===== src/rtl/k16_panel_sequencer.sv =====
// Front-panel command sequencer: debounces panel commands, issues each over fp_req/fp_ack,
// tracks the panel address and updates the LED registers. Optional macro: PANEL_AUTOREPEAT_EN.
module k16_panel_sequencer #(
  parameter int unsigned DEBOUNCE_CYCLES = 250000,
  parameter int unsigned ACK_TIMEOUT     = 1024,
  parameter int unsigned REPEAT_CYCLES   = 6250000,
  parameter int unsigned CNT_W           = 24
) (
  input  logic        clk,
  input  logic        reset_n,
  input  logic [3:0]  cmd_in,
  input  logic [2:0]  reg_in,
  input  logic [15:0] sw_in,
  output logic        fp_req,
  output logic [3:0]  fp_cmd,
  output logic [2:0]  fp_reg,
  output logic [15:0] fp_addr,
  output logic [15:0] fp_wdata,
  input  logic        fp_ack,
  input  logic [15:0] fp_rdata,
  output logic [15:0] led_addr,
  output logic [15:0] led_data,
  output logic        busy,
  output logic        timeout_err
);

  typedef enum logic [2:0] {
    S_IDLE, S_DEBOUNCE, S_ISSUE, S_WAIT_ACK, S_RELEASE
  } state_t;

  typedef enum logic [3:0] {
    CMD_NONE             = 4'd0,
    CMD_EXAMINE          = 4'd1,
    CMD_EXAMINE_NEXT     = 4'd2,
    CMD_DEPOSIT          = 4'd3,
    CMD_DEPOSIT_NEXT     = 4'd4,
    CMD_START            = 4'd5,
    CMD_CONTINUE         = 4'd6,
    CMD_INST_STEP        = 4'd7,
    CMD_EXAMINE_REGISTER = 4'd8,
    CMD_DEPOSIT_REGISTER = 4'd9
  } cmd_t;

  localparam longint unsigned CNT_RANGE = 64'd1 << CNT_W;
  localparam logic [CNT_W-1:0] DEB_LAST = CNT_W'(DEBOUNCE_CYCLES - 1);
  localparam logic [CNT_W-1:0] ACK_LAST = CNT_W'(ACK_TIMEOUT - 1);

  if (64'(DEBOUNCE_CYCLES) == 64'd0 || 64'(DEBOUNCE_CYCLES) > CNT_RANGE ||
      64'(ACK_TIMEOUT) == 64'd0 || 64'(ACK_TIMEOUT) > CNT_RANGE ||
      64'(REPEAT_CYCLES) < 64'd2 || 64'(REPEAT_CYCLES) > CNT_RANGE) begin : g_cfg_check
    $error("k16_panel_sequencer: timer parameters out of range for CNT_W");
  end

  state_t           state;
  logic [CNT_W-1:0] timer;
  logic [3:0]       cmd_s1, cmd_s2, cap_cmd;
  logic [2:0]       reg_s1, reg_s2, cap_reg;
  logic [15:0]      cur_addr;
  logic [15:0]      addr_inc;
  logic             is_mem, is_reg, is_exam, is_dep;
  logic             rpt_fire;

  assign addr_inc = cur_addr + 16'd1;

  always_comb begin
    is_mem  = 1'b0;
    is_reg  = 1'b0;
    is_exam = 1'b0;
    is_dep  = 1'b0;
    case (cap_cmd)
      CMD_EXAMINE, CMD_EXAMINE_NEXT: begin is_mem = 1'b1; is_exam = 1'b1; end
      CMD_DEPOSIT, CMD_DEPOSIT_NEXT: begin is_mem = 1'b1; is_dep  = 1'b1; end
      CMD_EXAMINE_REGISTER:          begin is_reg = 1'b1; is_exam = 1'b1; end
      CMD_DEPOSIT_REGISTER:          begin is_reg = 1'b1; is_dep  = 1'b1; end
      default: ;
    endcase
  end

`ifdef PANEL_AUTOREPEAT_EN
  localparam logic [CNT_W-1:0] RPT_LAST = CNT_W'(REPEAT_CYCLES - 1);
  logic [CNT_W-1:0] rpt_cnt;
  logic             held, is_rpt;

  assign held     = (cmd_s2 == cap_cmd);
  assign is_rpt   = (cap_cmd == CMD_EXAMINE_NEXT) || (cap_cmd == CMD_DEPOSIT_NEXT) ||
                    (cap_cmd == CMD_INST_STEP);
  assign rpt_fire = (state == S_RELEASE) && held && is_rpt && (rpt_cnt == RPT_LAST);

  // Counts cycles since the last issue (the issue cycle itself is 1), so repeats
  // are REPEAT_CYCLES apart regardless of how long the ack took.
  always_ff @(posedge clk) begin
    if (!reset_n) begin
      rpt_cnt <= '0;
    end else if (state == S_ISSUE) begin
      rpt_cnt <= CNT_W'(1);
    end else if (state == S_WAIT_ACK || state == S_RELEASE) begin
      if (held && is_rpt)
        rpt_cnt <= (rpt_cnt == RPT_LAST) ? rpt_cnt : rpt_cnt + 1'b1;
      else
        rpt_cnt <= '0;
    end
  end
`else
  assign rpt_fire = 1'b0;
`endif

  always_ff @(posedge clk) begin
    if (!reset_n) begin
      state       <= S_IDLE;
      timer       <= '0;
      cmd_s1      <= '0;
      cmd_s2      <= '0;
      reg_s1      <= '0;
      reg_s2      <= '0;
      cap_cmd     <= '0;
      cap_reg     <= '0;
      cur_addr    <= '0;
      fp_req      <= 1'b0;
      fp_cmd      <= '0;
      fp_reg      <= '0;
      fp_addr     <= '0;
      fp_wdata    <= '0;
      led_addr    <= '0;
      led_data    <= '0;
      busy        <= 1'b0;
      timeout_err <= 1'b0;
    end else begin
      cmd_s1 <= cmd_in;
      cmd_s2 <= cmd_s1;
      reg_s1 <= reg_in;
      reg_s2 <= reg_s1;
      case (state)
        S_IDLE: begin
          if (cmd_s2 != CMD_NONE) begin
            cap_cmd <= cmd_s2;
            cap_reg <= reg_s2;
            timer   <= '0;
            busy    <= 1'b1;
            state   <= S_DEBOUNCE;
          end
        end
        S_DEBOUNCE: begin
          if (cmd_s2 != cap_cmd) begin
            busy  <= 1'b0;
            state <= S_IDLE;
          end else if (timer == DEB_LAST) begin
            state <= S_ISSUE;
          end else begin
            timer <= timer + 1'b1;
          end
        end
        S_ISSUE: begin
          fp_cmd <= cap_cmd;
          fp_reg <= cap_reg;
          fp_req <= 1'b1;
          timer  <= '0;
          case (cap_cmd)
            CMD_EXAMINE, CMD_DEPOSIT: begin
              cur_addr <= sw_in;
              fp_addr  <= sw_in;
            end
            CMD_EXAMINE_NEXT, CMD_DEPOSIT_NEXT: begin
              cur_addr <= addr_inc;
              fp_addr  <= addr_inc;
            end
            CMD_START: fp_addr <= sw_in;
            default:   fp_addr <= cur_addr;
          endcase
          if (is_dep)
            fp_wdata <= sw_in;
          state <= S_WAIT_ACK;
        end
        S_WAIT_ACK: begin
          // Ack wins over a timeout landing on the same edge.
          if (fp_ack) begin
            fp_req      <= 1'b0;
            timeout_err <= 1'b0;
            if (is_mem)  led_addr <= fp_addr;
            if (is_reg)  led_addr <= {13'b0, fp_reg};
            if (is_exam) led_data <= fp_rdata;
            if (is_dep)  led_data <= fp_wdata;
            timer <= '0;
            state <= S_RELEASE;
          end else if (timer == ACK_LAST) begin
            fp_req      <= 1'b0;
            timeout_err <= 1'b1;
            timer       <= '0;
            state       <= S_RELEASE;
          end else begin
            timer <= timer + 1'b1;
          end
        end
        S_RELEASE: begin
          if (rpt_fire) begin
            state <= S_ISSUE;
          end else if (cmd_s2 != CMD_NONE) begin
            timer <= '0;
          end else if (timer == DEB_LAST) begin
            busy  <= 1'b0;
            state <= S_IDLE;
          end else begin
            timer <= timer + 1'b1;
          end
        end
        default: begin
          busy  <= 1'b0;
          state <= S_IDLE;
        end
      endcase
    end
  end

endmodule


===== config.mk =====
export PLATFORM = ihp-sg13g2
export DESIGN_NAME = k16_panel_sequencer
export DESIGN_NICKNAME = d
export VERILOG_FILES = /design/src/rtl/k16_panel_sequencer.sv
export SDC_FILE = /design/constraint.sdc
export NUM_CORES = 1
export LEC_CHECK = 0
export ABC_AREA = 1
export CAP_MARGIN = 20
export CORE_ASPECT_RATIO = 0.5
export CORE_MARGIN = 20
export CORE_UTILIZATION = 46
export CTS_CLUSTER_DIAMETER = 60
export DETAILED_ROUTE_END_ITERATION = 16
export DONT_BUFFER_PORTS = 1
export GPL_ROUTABILITY_DRIVEN = 1
export SLEW_MARGIN = 20
export SYNTH_ARGS = -nofsm -noshare
export SYNTH_HDL_FRONTEND = slang
export SYNTH_SLANG_ARGS = --single-unit

===== constraint.sdc =====
create_clock -name clk -period 4.5 [get_ports clk]
set_input_delay 1.125 -clock clk [delete_from_list [all_inputs] [get_ports clk]]
set_output_delay 1.125 -clock clk [all_outputs]
set_load 0.02 [all_outputs]

==> flow_metrics.env, run 1 <==
export IMPL_peakVddDrop_v=0.006572
export IMPL_cts_num_sinks=138
export IMPL_htree_levels=5
export IMPL_required_ps=4740
export IMPL_yosysWarningCount=1
export IMPL_cts_tree="built"
export IMPL_critical_path_peak_fanout=8
export IMPL_grt_usage=0.07533
export IMPL_drtAntennaViolNets=0
export IMPL_critPathArrivalTime_ps=2440
export IMPL_power_share_switching=0.2214
export IMPL_vias_per_cell=5.791
export IMPL_routabilityCongestion=0.4644
export IMPL_setup_viol=0
export IMPL_drc=0
export IMPL_port_buffers=0
export IMPL_ys_seq_elements=138
export IMPL_p_leak_nw=794.4
export IMPL_grt_pass1_wl_um=37690
export IMPL_dieArea_um2=42590
export IMPL_violations="fanout limit"
export IMPL_fmax_mhz=454.8
export IMPL_nWellTaps=0
export IMPL_area_delta_synth_final_pct=19.87
export IMPL_r2r_end="led_data[4]"
export IMPL_root_buffer="buf_8"
export IMPL_rsz0062_at_grt="no"
export IMPL_postCtsResizedCells=0
export IMPL_skew_ps=8.845
export IMPL_drv_fanout=1
export IMPL_min_path_cells=2
export IMPL_path_clk_slew_ps=30
export IMPL_p_per_area_nw_per_um2=260.9
export IMPL_seqPwrFrac=0.509
export IMPL_syn_cell_area_um2=12440
export IMPL_final_hold_viol_count=0
export IMPL_holdBufCountCts=0
export IMPL_diodes=0
export IMPL_crit_path_start="fp_ack"
export IMPL_p_int_mw=3.027
export IMPL_rows=30
export IMPL_tns_ps=0
export IMPL_vias=5745
export IMPL_grt_pass1_vias=5890
export IMPL_largest_reg_flops=24
export IMPL_finalWorstSetupSlack_ps=2301
export IMPL_ios=116
export IMPL_start_util=0.4720
export IMPL_grt_overflow_total=0
export IMPL_cp_end_kind="flip-flop"
export IMPL_slew_headroom=0.8191
export IMPL_period_share=0.4886
export IMPL_clk_latency_ps=370
export IMPL_routed_wl_um=24160
export IMPL_status="finished with violations"
export IMPL_drtIter0Drc=372
export IMPL_wl_per_cell_um=24.35
export IMPL_finalCriticalPeriod_ps=2199
export IMPL_worst_r2r_cell_count=10
export IMPL_fp_coreArea_um2=26350
export IMPL_maxCapViolCount=0
export IMPL_crit_path_start_kind="input pin"
export IMPL_crit_type="input pin to flip-flop"
export IMPL_synth_cell_type_count=30
export IMPL_cts_inserted_buffers=49
export IMPL_top_register="timer"
export IMPL_drt_pass1_iter_count=4
export IMPL_num_nets_final=1026
export IMPL_utilization=0.5658
export IMPL_pre_cts_slack_ps=1915
export IMPL_clockBufferDepth=3
export IMPL_p_sw_uw=861.1
export IMPL_rr_startpoint="cap_cmd[1]"
export IMPL_pwr_share_clk=0.386
export IMPL_totalPowerFinal_mw=3.889
export IMPL_hp_start="cmd_s1[0]"
export IMPL_drive_gt1_frac=0.07258
export IMPL_grt_max_degree=88
export IMPL_holdWs_ps=249.9
export IMPL_whs_endpoint="cmd_s2[0]"
export IMPL_comb_power_share=0.105
export IMPL_hpwl_um=18430
export IMPL_cts_setup_buffers=0
export IMPL_synth_cells=795
export IMPL_ys_seq_area_frac=0.5436
export IMPL_hold_path_class="flip-flop to flip-flop"
export IMPL_avgSynthCellArea_um2=15.64
export IMPL_worst_slew_pin_transition_ps=453.5
export IMPL_maxSlewViolCount=0
export IMPL_rrSetupSlack_ps=2420
export IMPL_die_y_um=156.3
export IMPL_die_w_um=272.5
export IMPL_antenna_found_initial=0
## metal layers
| metal | global-route usage | vias up | part of all wire | wire length, um |
|---|---|---|---|---|
| Metal3 | 0.1252 | 86 | 0.45 | 10920 |
| Metal5 | 0 | - | 0 | 0 |
| Metal4 | 0.003738 | 0 | 0.023 | 567 |
| Metal1 | - | 3064 | - | - |
| Metal2 | 0.1786 | 2595 | 0.52 | 12670 |
## power by group through the flow
stage | registers, mW | clock network, mW | logic [mW]
2_1_floorplan | 1.96 | 0 | 0.327
3_3_place_gp | 1.99 | 0 | 0.398
3_5_place_dp | 2.00 | 0 | 0.406
4_1_cts | 1.98 | 1.52 | 0.408
5_1_grt | 1.99 | 1.58 | 0.466
6_report | 1.98 | 1.50 | 0.410
## cell usage after synthesis
cell type,count,area (um^2)
a21o_1,1,12.70
a21oi_1,148,1343
a21oi_2,2,29.03
a221oi_1,26,377.4
a22oi_1,2,21.70
and2_1,3,27.22
and3_1,2,25.40
buf_1,37,268.5
buf_4,1,14.52
buf_8,5,117.9
dfrbpq_1,138,6760
inv_1,94,511.7
inv_2,5,36.29
inv_4,1,10.89
nand2_1,75,544.3
nand2_2,6,65.32
nand2b_1,4,36.29
nand3_1,22,199.6
nand4_1,5,54.43
nor2_1,56,406.4
nor2_2,4,43.55
nor2b_1,19,172.4
nor2b_2,1,12.70
nor3_1,32,290.3
nor3_2,4,65.32
nor4_1,9,97.98
o21ai_1,83,753.0
tiehi,1,7.258
xnor2_1,8,116.1
xor2_1,1,14.52
## worst max path at each step
stage | slack, ps | end | cells past startpoint
after floorplan | 2630 | timer[17] | 5
after CTS | 2330 | led_data[4] | 8
after global routing | 2190 | led_data[0] | 8
after global placement | 1940 | led_data[3] | 8
final | 2300 | led_data[4] | 8
after detailed placement | 1920 | led_data[3] | 8
## placed cells by master (no fill, tap or decap), types with 5 or more instances in the layout
cell type and count:
xnor2_1 8, nor2_1 56, buf_1 44, nor3_1 32, inv_1 104, nor4_1 9, nor2b_1 19, inv_2 5
a21oi_1 148, nand3_1 22, nand2_2 6, buf_16 16, tiehi 138, nand2_1 75, nand4_1 5, buf_8 33
dfrbpq_1 138, o21ai_1 83, a221oi_1 26
## critical path: stages
cell and delay [ps]:
nor2b_1 140, nand2_1 270, inv_1 220, buf_1 170, buf_1 170, buf_1 190, o21ai_1 80, a21oi_1 60
## cell families (layout without fill, tap and decap cells)
family                    after synthesis  count (layout)  share of synthesized area
and+or+nand+nor                       242             242                     0.1641
other                                   1             138                  0.0005836
xor gates and xnor gates                9               9                    0.01050
DFF                                   138             138                     0.5436
buffers and inverters                 143             203                    0.07718
AOI/OAI and AO/OA                     262             262                     0.2040
## cell type report
type,count,area (um^2)
sequential,138,6760
fill,1427,11440
inverter,100,558.8
timing repair buffer,44,319.3
multi-input combinational,513,4708
clock inverter,10,54.43
clock buffer,49,1504
tie,138,1002
## metrics by stage
step                      cells  area [um^2]
after detailed placement    933        13350
final                       992        14910
after global placement      933        13350
after global routing        992        14910
after floorplan             932        13430
after CTS                   992        14910
Note: power is estimated with default switching activity, not from simulation.
==> run 2, diff against run 1 <==
--- a/config.mk
+++ b/config.mk
@@ -14,6 +14,7 @@
 export DETAILED_ROUTE_END_ITERATION = 16
 export DONT_BUFFER_PORTS = 1
 export GPL_ROUTABILITY_DRIVEN = 1
+export PLACE_DENSITY = 0.66
 export SLEW_MARGIN = 20
 export SYNTH_ARGS = -nofsm -noshare
 export SYNTH_HDL_FRONTEND = slang
==> constraint.sdc (replaced) <==
create_clock -name clk -period 1.9 [get_ports clk]
set_input_delay 0.475 -clock clk [delete_from_list [all_inputs] [get_ports clk]]
set_output_delay 0.475 -clock clk [all_outputs]
set_load 0.02 [all_outputs]
==> run 2 against run 1 <==
Combinational power increased by 150%. Utilization increased by 0.47 points. Non-clock buffer count increased by 16. The run still ends with fanout limit unresolved. Clock power increased by 140%. Critical endpoint is now fp_addr[14]. Global-route usage increased by 0.055 points. Final area increased by 0.83%. Count of clock-buffer cells in the layout unchanged. Hold slack got worse by 58 ps. Critical path depth increased by 3. Sequential cell count unchanged. Wire length increased by 2.2%. Power increased by 140%.
==> flow_metrics.env, run 2 (synthesis gave the netlist of run 1 again) <==
export IMPL_status="finished with violations"
export IMPL_violations="fanout limit"
export IMPL_fmax_mhz=571.2
export IMPL_nWellTaps=0
export IMPL_drtIter0Drc=278
export IMPL_p_int_mw=7.187
export IMPL_p_per_area_nw_per_um2=616.9
export IMPL_skew_ps=9.278
export IMPL_rrSetupSlack_ps=150
export IMPL_drtAntennaViolNets=0
export IMPL_hold_path_class="input pin to flip-flop"
export IMPL_drv_fanout=1
export IMPL_die_w_um=272.5
export IMPL_cp_end_kind="flip-flop"
export IMPL_mostFrequentLayoutCell="a21oi_1"
export IMPL_period_share=0.9214
export IMPL_p_leak_nw=781.5
export IMPL_antenna_found_initial=0
export IMPL_pwr_share_clk=0.386
export IMPL_grt_pass1_wl_um=38140
export IMPL_rows=30
export IMPL_grt_pass1_vias=5849
export IMPL_routabilityCongestion=0.4579
export IMPL_fp_coreArea_um2=26350
export IMPL_maxSlewViolCount=0
export IMPL_placed_area_um2=13460
export IMPL_worst_slew_pin_transition_ps=345.3
export IMPL_largest_reg_flops=24
export IMPL_die_y_um=156.3
export IMPL_most_common_layout_cells="a21oi_1, dfrbpq_1, tiehi"
export IMPL_clockBufferDepth=3
export IMPL_path_clk_slew_ps=30
export IMPL_rr_startpoint="cur_addr[0]"
export IMPL_holdBufCountCts=0
export IMPL_port_buffers=0
export IMPL_seqPwrFrac=0.505
export IMPL_crit_path_start="cur_addr[0]"
export IMPL_dieArea_um2=42590
export IMPL_vias_per_cell=5.818
export IMPL_worst_r2r_cell_count=11
export IMPL_slew_headroom=0.8623
export IMPL_rsz0062_at_grt="no"
export IMPL_hp_start="reg_in[1]"
export IMPL_critical_path_peak_fanout=5
export IMPL_drc=0
export IMPL_crit_path_start_kind="flip-flop"
export IMPL_finalCriticalPeriod_ps=1751
export IMPL_r2r_end="fp_addr[14]"
export IMPL_crit_end="fp_addr[14]"
export IMPL_postCtsResizedCells=0
export IMPL_cts_num_sinks=138
export IMPL_num_nets_final=1042
export IMPL_final_hold_viol_count=0
export IMPL_hpwl_um=18550
export IMPL_comb_power_share=0.109
export IMPL_fin_area_um2=15030
export IMPL_peakVddDrop_v=0.007853
export IMPL_clk_latency_ps=370
export IMPL_ios=116
export IMPL_critPathArrivalTime_ps=1980
export IMPL_crit_type="flip-flop to flip-flop"
export IMPL_grt_max_degree=88
export IMPL_cts_inserted_buffers=49
export IMPL_diodes=0
export IMPL_vias=5865
export IMPL_grt_overflow_total=0
export IMPL_maxCapViolCount=0
export IMPL_drt_pass1_iter_count=4
export IMPL_wl_per_cell_um=24.50
export IMPL_top_register="timer"
export IMPL_tns_ps=0
export IMPL_area_delta_synth_final_pct=20.86
export IMPL_drive_gt1_frac=0.07540
export IMPL_grt_usage=0.07588
export IMPL_power_share_switching=0.2248
export IMPL_required_ps=2130
export IMPL_cts_tree="built"
export IMPL_p_sw_mw=2.085
export IMPL_start_util=0.4720
export IMPL_routed_wl_um=24700
export IMPL_root_buffer="buf_8"
export IMPL_setup_viol=0
export IMPL_holdWs_ps=191.7
export IMPL_htree_levels=5
[run 2: cell count changes in the layout (fill, tap and decap cells not counted)]
cell	before	now
buf_2	0	4
buf_1	44	56
[run 2: how the worst min path moves through the flow]
stage	to	cells past startpoint
final	reg_s1[1]	2
after global routing	reg_s1[1]	2
after CTS	reg_s1[1]	2
after detailed placement	reg_s2[0]	2
after global placement	cmd_s2[3]	2
after floorplan	cmd_s2[0]	2
[run 2: final cells by class]
| cell class | instances | area, um^2 |
|---|---|---|
| Clock buffer | 49 | 1504 |
| Clock inverter | 10 | 54.43 |
| Fill cell | 1444 | 11310 |
| Inverter | 100 | 558.8 |
| Multi-Input combinational cell | 513 | 4708 |
| Sequential cell | 138 | 6760 |
| Tie cell | 138 | 1002 |
| Timing Repair Buffer | 60 | 442.7 |
[run 2: metrics by stage]
stage | total power [mW] | setup slack (ps) | utilization | std cells
2_1_floorplan | 5.411 | 408.2 | - | 932
3_5_place_dp | 5.719 | 149.6 | 0.5107 | 947
6_report | 9.272 | 149.3 | 0.5705 | 1008
5_1_grt | 9.610 | 2.637 | 0.5705 | 1008
3_3_place_gp | 5.701 | 249.9 | 0.5105 | 946
4_1_cts | 9.315 | 122.8 | 0.5699 | 1006
[run 2: worst max-delay path: stages, from the launching register on]
cell and delay [ps]:
dfrbpq_1 220, nand2_2 90, nor3_2 140, nand4_1 270, nor3_2 190, nand4_1 150, buf_2 110, nor3_2 140
inv_2 60, nand2b_1 40, nand3_1 110, a21oi_1 100
[run 2: what timing repair did]
action	CTS	global route
endpoints found under the setup margin	0	4
setup buffers	0	2
hold endpoints to repair	0	0
[run 2: layer usage]
| metal | global-route usage | wire [um] | vias up |
|---|---|---|---|
| Metal2 | 0.1880 | 13110 | 2638 |
| Metal4 | 0.001038 | 796 | 0 |
| Metal5 | 0 | 0 | - |
| Metal3 | 0.1219 | 10790 | 117 |
| Metal1 | - | - | 3110 |
[run 2: power by group through the flow]
| stage | registers [mW] | logic, mW | clock network, mW |
|---|---|---|---|
| 5_1_grt | 4.72 | 1.14 | 3.75 |
| 6_report | 4.68 | 1.01 | 3.58 |
| 3_5_place_dp | 4.73 | 0.993 | 0 |
| 2_1_floorplan | 4.64 | 0.773 | 0 |
| 4_1_cts | 4.70 | 1.00 | 3.62 |
| 3_3_place_gp | 4.72 | 0.979 | 0 |
==> run 3, diff against run 2 <==
--- a/config.mk
+++ b/config.mk
@@ -8,7 +8,6 @@
 export ABC_AREA = 1
 export CAP_MARGIN = 20
 export CORE_ASPECT_RATIO = 0.5
-export CORE_MARGIN = 20
 export CORE_UTILIZATION = 46
 export CTS_CLUSTER_DIAMETER = 60
 export DETAILED_ROUTE_END_ITERATION = 16
==> run 3 against run 2 <==
The run still ends with fanout limit unresolved. Non-clock buffer count did not move. Final cell count did not move. Power barely moved. Combinational power hardly changed. Critical path type unchanged. Largest cell class unchanged. Largest power group unchanged. First-iteration DRC count grew 22%. Fmax grew 2.7%. Sequential power is essentially flat.
==> flow_metrics.env, run 3 (synthesis gave the netlist of run 1 again) <==
export IMPL_hold_path_class="input pin to flip-flop"
export IMPL_routabilityCongestion=0.5170
export IMPL_grt_usage=0.08037
export IMPL_rrSetupSlack_ps=190
export IMPL_drc=0
export IMPL_routed_wl_um=24340
export IMPL_slowest_stage="dfrbpq_1"
export IMPL_period_share=0.8975
export IMPL_port_buffers=0
export IMPL_maxCapViolCount=0
export IMPL_metal2Wirelength_um=12730
export IMPL_wl_per_cell_um=24.14
export IMPL_cts_num_sinks=138
export IMPL_power_share_switching=0.2248
export IMPL_area_delta_synth_final_pct=20.99
export IMPL_cp_slowest_stage_delay_ps=220
export IMPL_fp_coreArea_um2=26290
export IMPL_rows=30
export IMPL_vias_per_cell=5.835
export IMPL_drtIter0Drc=340
export IMPL_mostFrequentLayoutCell="a21oi_1"
export IMPL_start_util=0.4730
export IMPL_skew_ps=11.20
export IMPL_critical_path_peak_fanout=5
export IMPL_largest_reg_flops=24
export IMPL_grt_overflow_total=0
export IMPL_rsz0062_at_grt="no"
export IMPL_setup_viol=0
export IMPL_antenna_found_initial=0
export IMPL_crit_path_start_kind="flip-flop"
export IMPL_hpwl_um=18070
export IMPL_critPathArrivalTime_ps=1950
export IMPL_vias=5882
export IMPL_p_leak_nw=779.7
export IMPL_drv_fanout=1
export IMPL_route_metal3_wl_um=10770
export IMPL_required_ps=2140
export IMPL_cp_end_kind="flip-flop"
export IMPL_place_inst=948
export IMPL_fmax_mhz=586.4
export IMPL_final_hold_viol_count=0
export IMPL_p_sw_mw=2.083
export IMPL_diodes=0
export IMPL_holdBufCountCts=0
export IMPL_status="finished with violations"
export IMPL_worst_slew_pin_transition_ps=346.9
export IMPL_slew_headroom=0.8616
export IMPL_pwr_share_clk=0.387
export IMPL_totalPowerFinal_mw=9.269
export IMPL_seqPwrFrac=0.505
export IMPL_peakVddDrop_v=0.01300
export IMPL_maxSlewViolCount=0
export IMPL_p_int_mw=7.185
export IMPL_wl_metal4_um=840
export IMPL_die_y_um=151.3
export IMPL_dieArea_um2=40470
export IMPL_crit_type="flip-flop to flip-flop"
export IMPL_path_clk_slew_ps=30
export IMPL_grt_max_degree=88
export IMPL_drtAntennaViolNets=0
export IMPL_root_buffer="buf_8"
export IMPL_htree_levels=5
export IMPL_clk_latency_ps=370
export IMPL_tns_ps=0
export IMPL_finalCriticalPeriod_ps=1705
export IMPL_nWellTaps=0
export IMPL_ios=116
export IMPL_die_w_um=267.5
export IMPL_most_common_layout_cells="a21oi_1, dfrbpq_1, tiehi"
export IMPL_critPathBufInv=1
export IMPL_top_register="timer"
export IMPL_cts_inserted_buffers=49
export IMPL_cp_top_family="simple AND/OR/NAND/NOR gates"
export IMPL_drt_pass1_iter_count=4
export IMPL_num_nets_final=1042
export IMPL_clockBufferDepth=3
export IMPL_grt_pass1_wl_um=38850
export IMPL_cts_tree="built"
export IMPL_crit_chain="nand2_2 -> nor2_2 -> nand4_1 -> nor2b_2 -> nand2_2 -> nor2_2 -> inv_2 -> nor2_2 -> nand3_1 -> nor3_2 -> and2_1 -> nand2_2 -> a21oi_1"
export IMPL_p_per_area_nw_per_um2=616.0
export IMPL_violations="fanout limit"
export IMPL_comb_power_share=0.108
export IMPL_drive_gt1_frac=0.07341
export IMPL_final_cell_count_no_fill=1008
export IMPL_grt_pass1_vias=5926
run 3: worst paths after layout:
kind | from | endpoint | cells after the start
max | timer[0] | timer[21] | 13
min | cmd_in[2] | cmd_s1[2] | 2
min reg2reg | reg_s1[1] | reg_s2[1] | 2
max reg2reg | timer[0] | timer[21] | 13
run 3: layout make-up:
class	count	area, um^2
Clock buffer	49	1504
Clock inverter	10	54.43
Fill cell	1435	11240
Inverter	100	558.8
Multi-Input combinational cell	513	4708
Sequential cell	138	6760
Tie cell	138	1002
Timing Repair Buffer	60	459.0
run 3: timing repair:
action | CTS | global route
endpoints found under the setup margin | 0 | 2
setup buffers | 0 | 1
resized for setup | 0 | 0
run 3: power groups by stage:
stage | Clock (mW) | Combinational [mW] | Sequential, mW
2_1_floorplan | 0 | 0.773 | 4.64
3_3_place_gp | 0 | 0.969 | 4.72
3_5_place_dp | 0 | 0.986 | 4.72
4_1_cts | 3.62 | 0.992 | 4.69
5_1_grt | 3.78 | 1.15 | 4.71
6_report | 3.59 | 1.00 | 4.68
run 3: metrics by stage:
step / cell area, um^2 / worst slack (ps) / util / hold slack (ps)
floorplan: 13430 / 408.2 / - / 241.2
global placement: 13480 / 280.6 / 0.5128 / 243.6
detailed placement: 13480 / 192.7 / 0.5128 / 243.8
CTS: 15040 / 188.1 / 0.5721 / 169.8
global route: 15050 / 6.045 / 0.5723 / 168.8
finish: 15050 / 194.7 / 0.5723 / 190.1
run 3: routing by layer:
metal / global-route usage / part of all wire / vias to the layer above
Metal2: 0.2009 / 0.52 / 2649
Metal3: 0.1265 / 0.44 / 137
Metal5: 0 / 0 / -
Metal1: - / - / 3096
Metal4: 0.002236 / 0.035 / 0
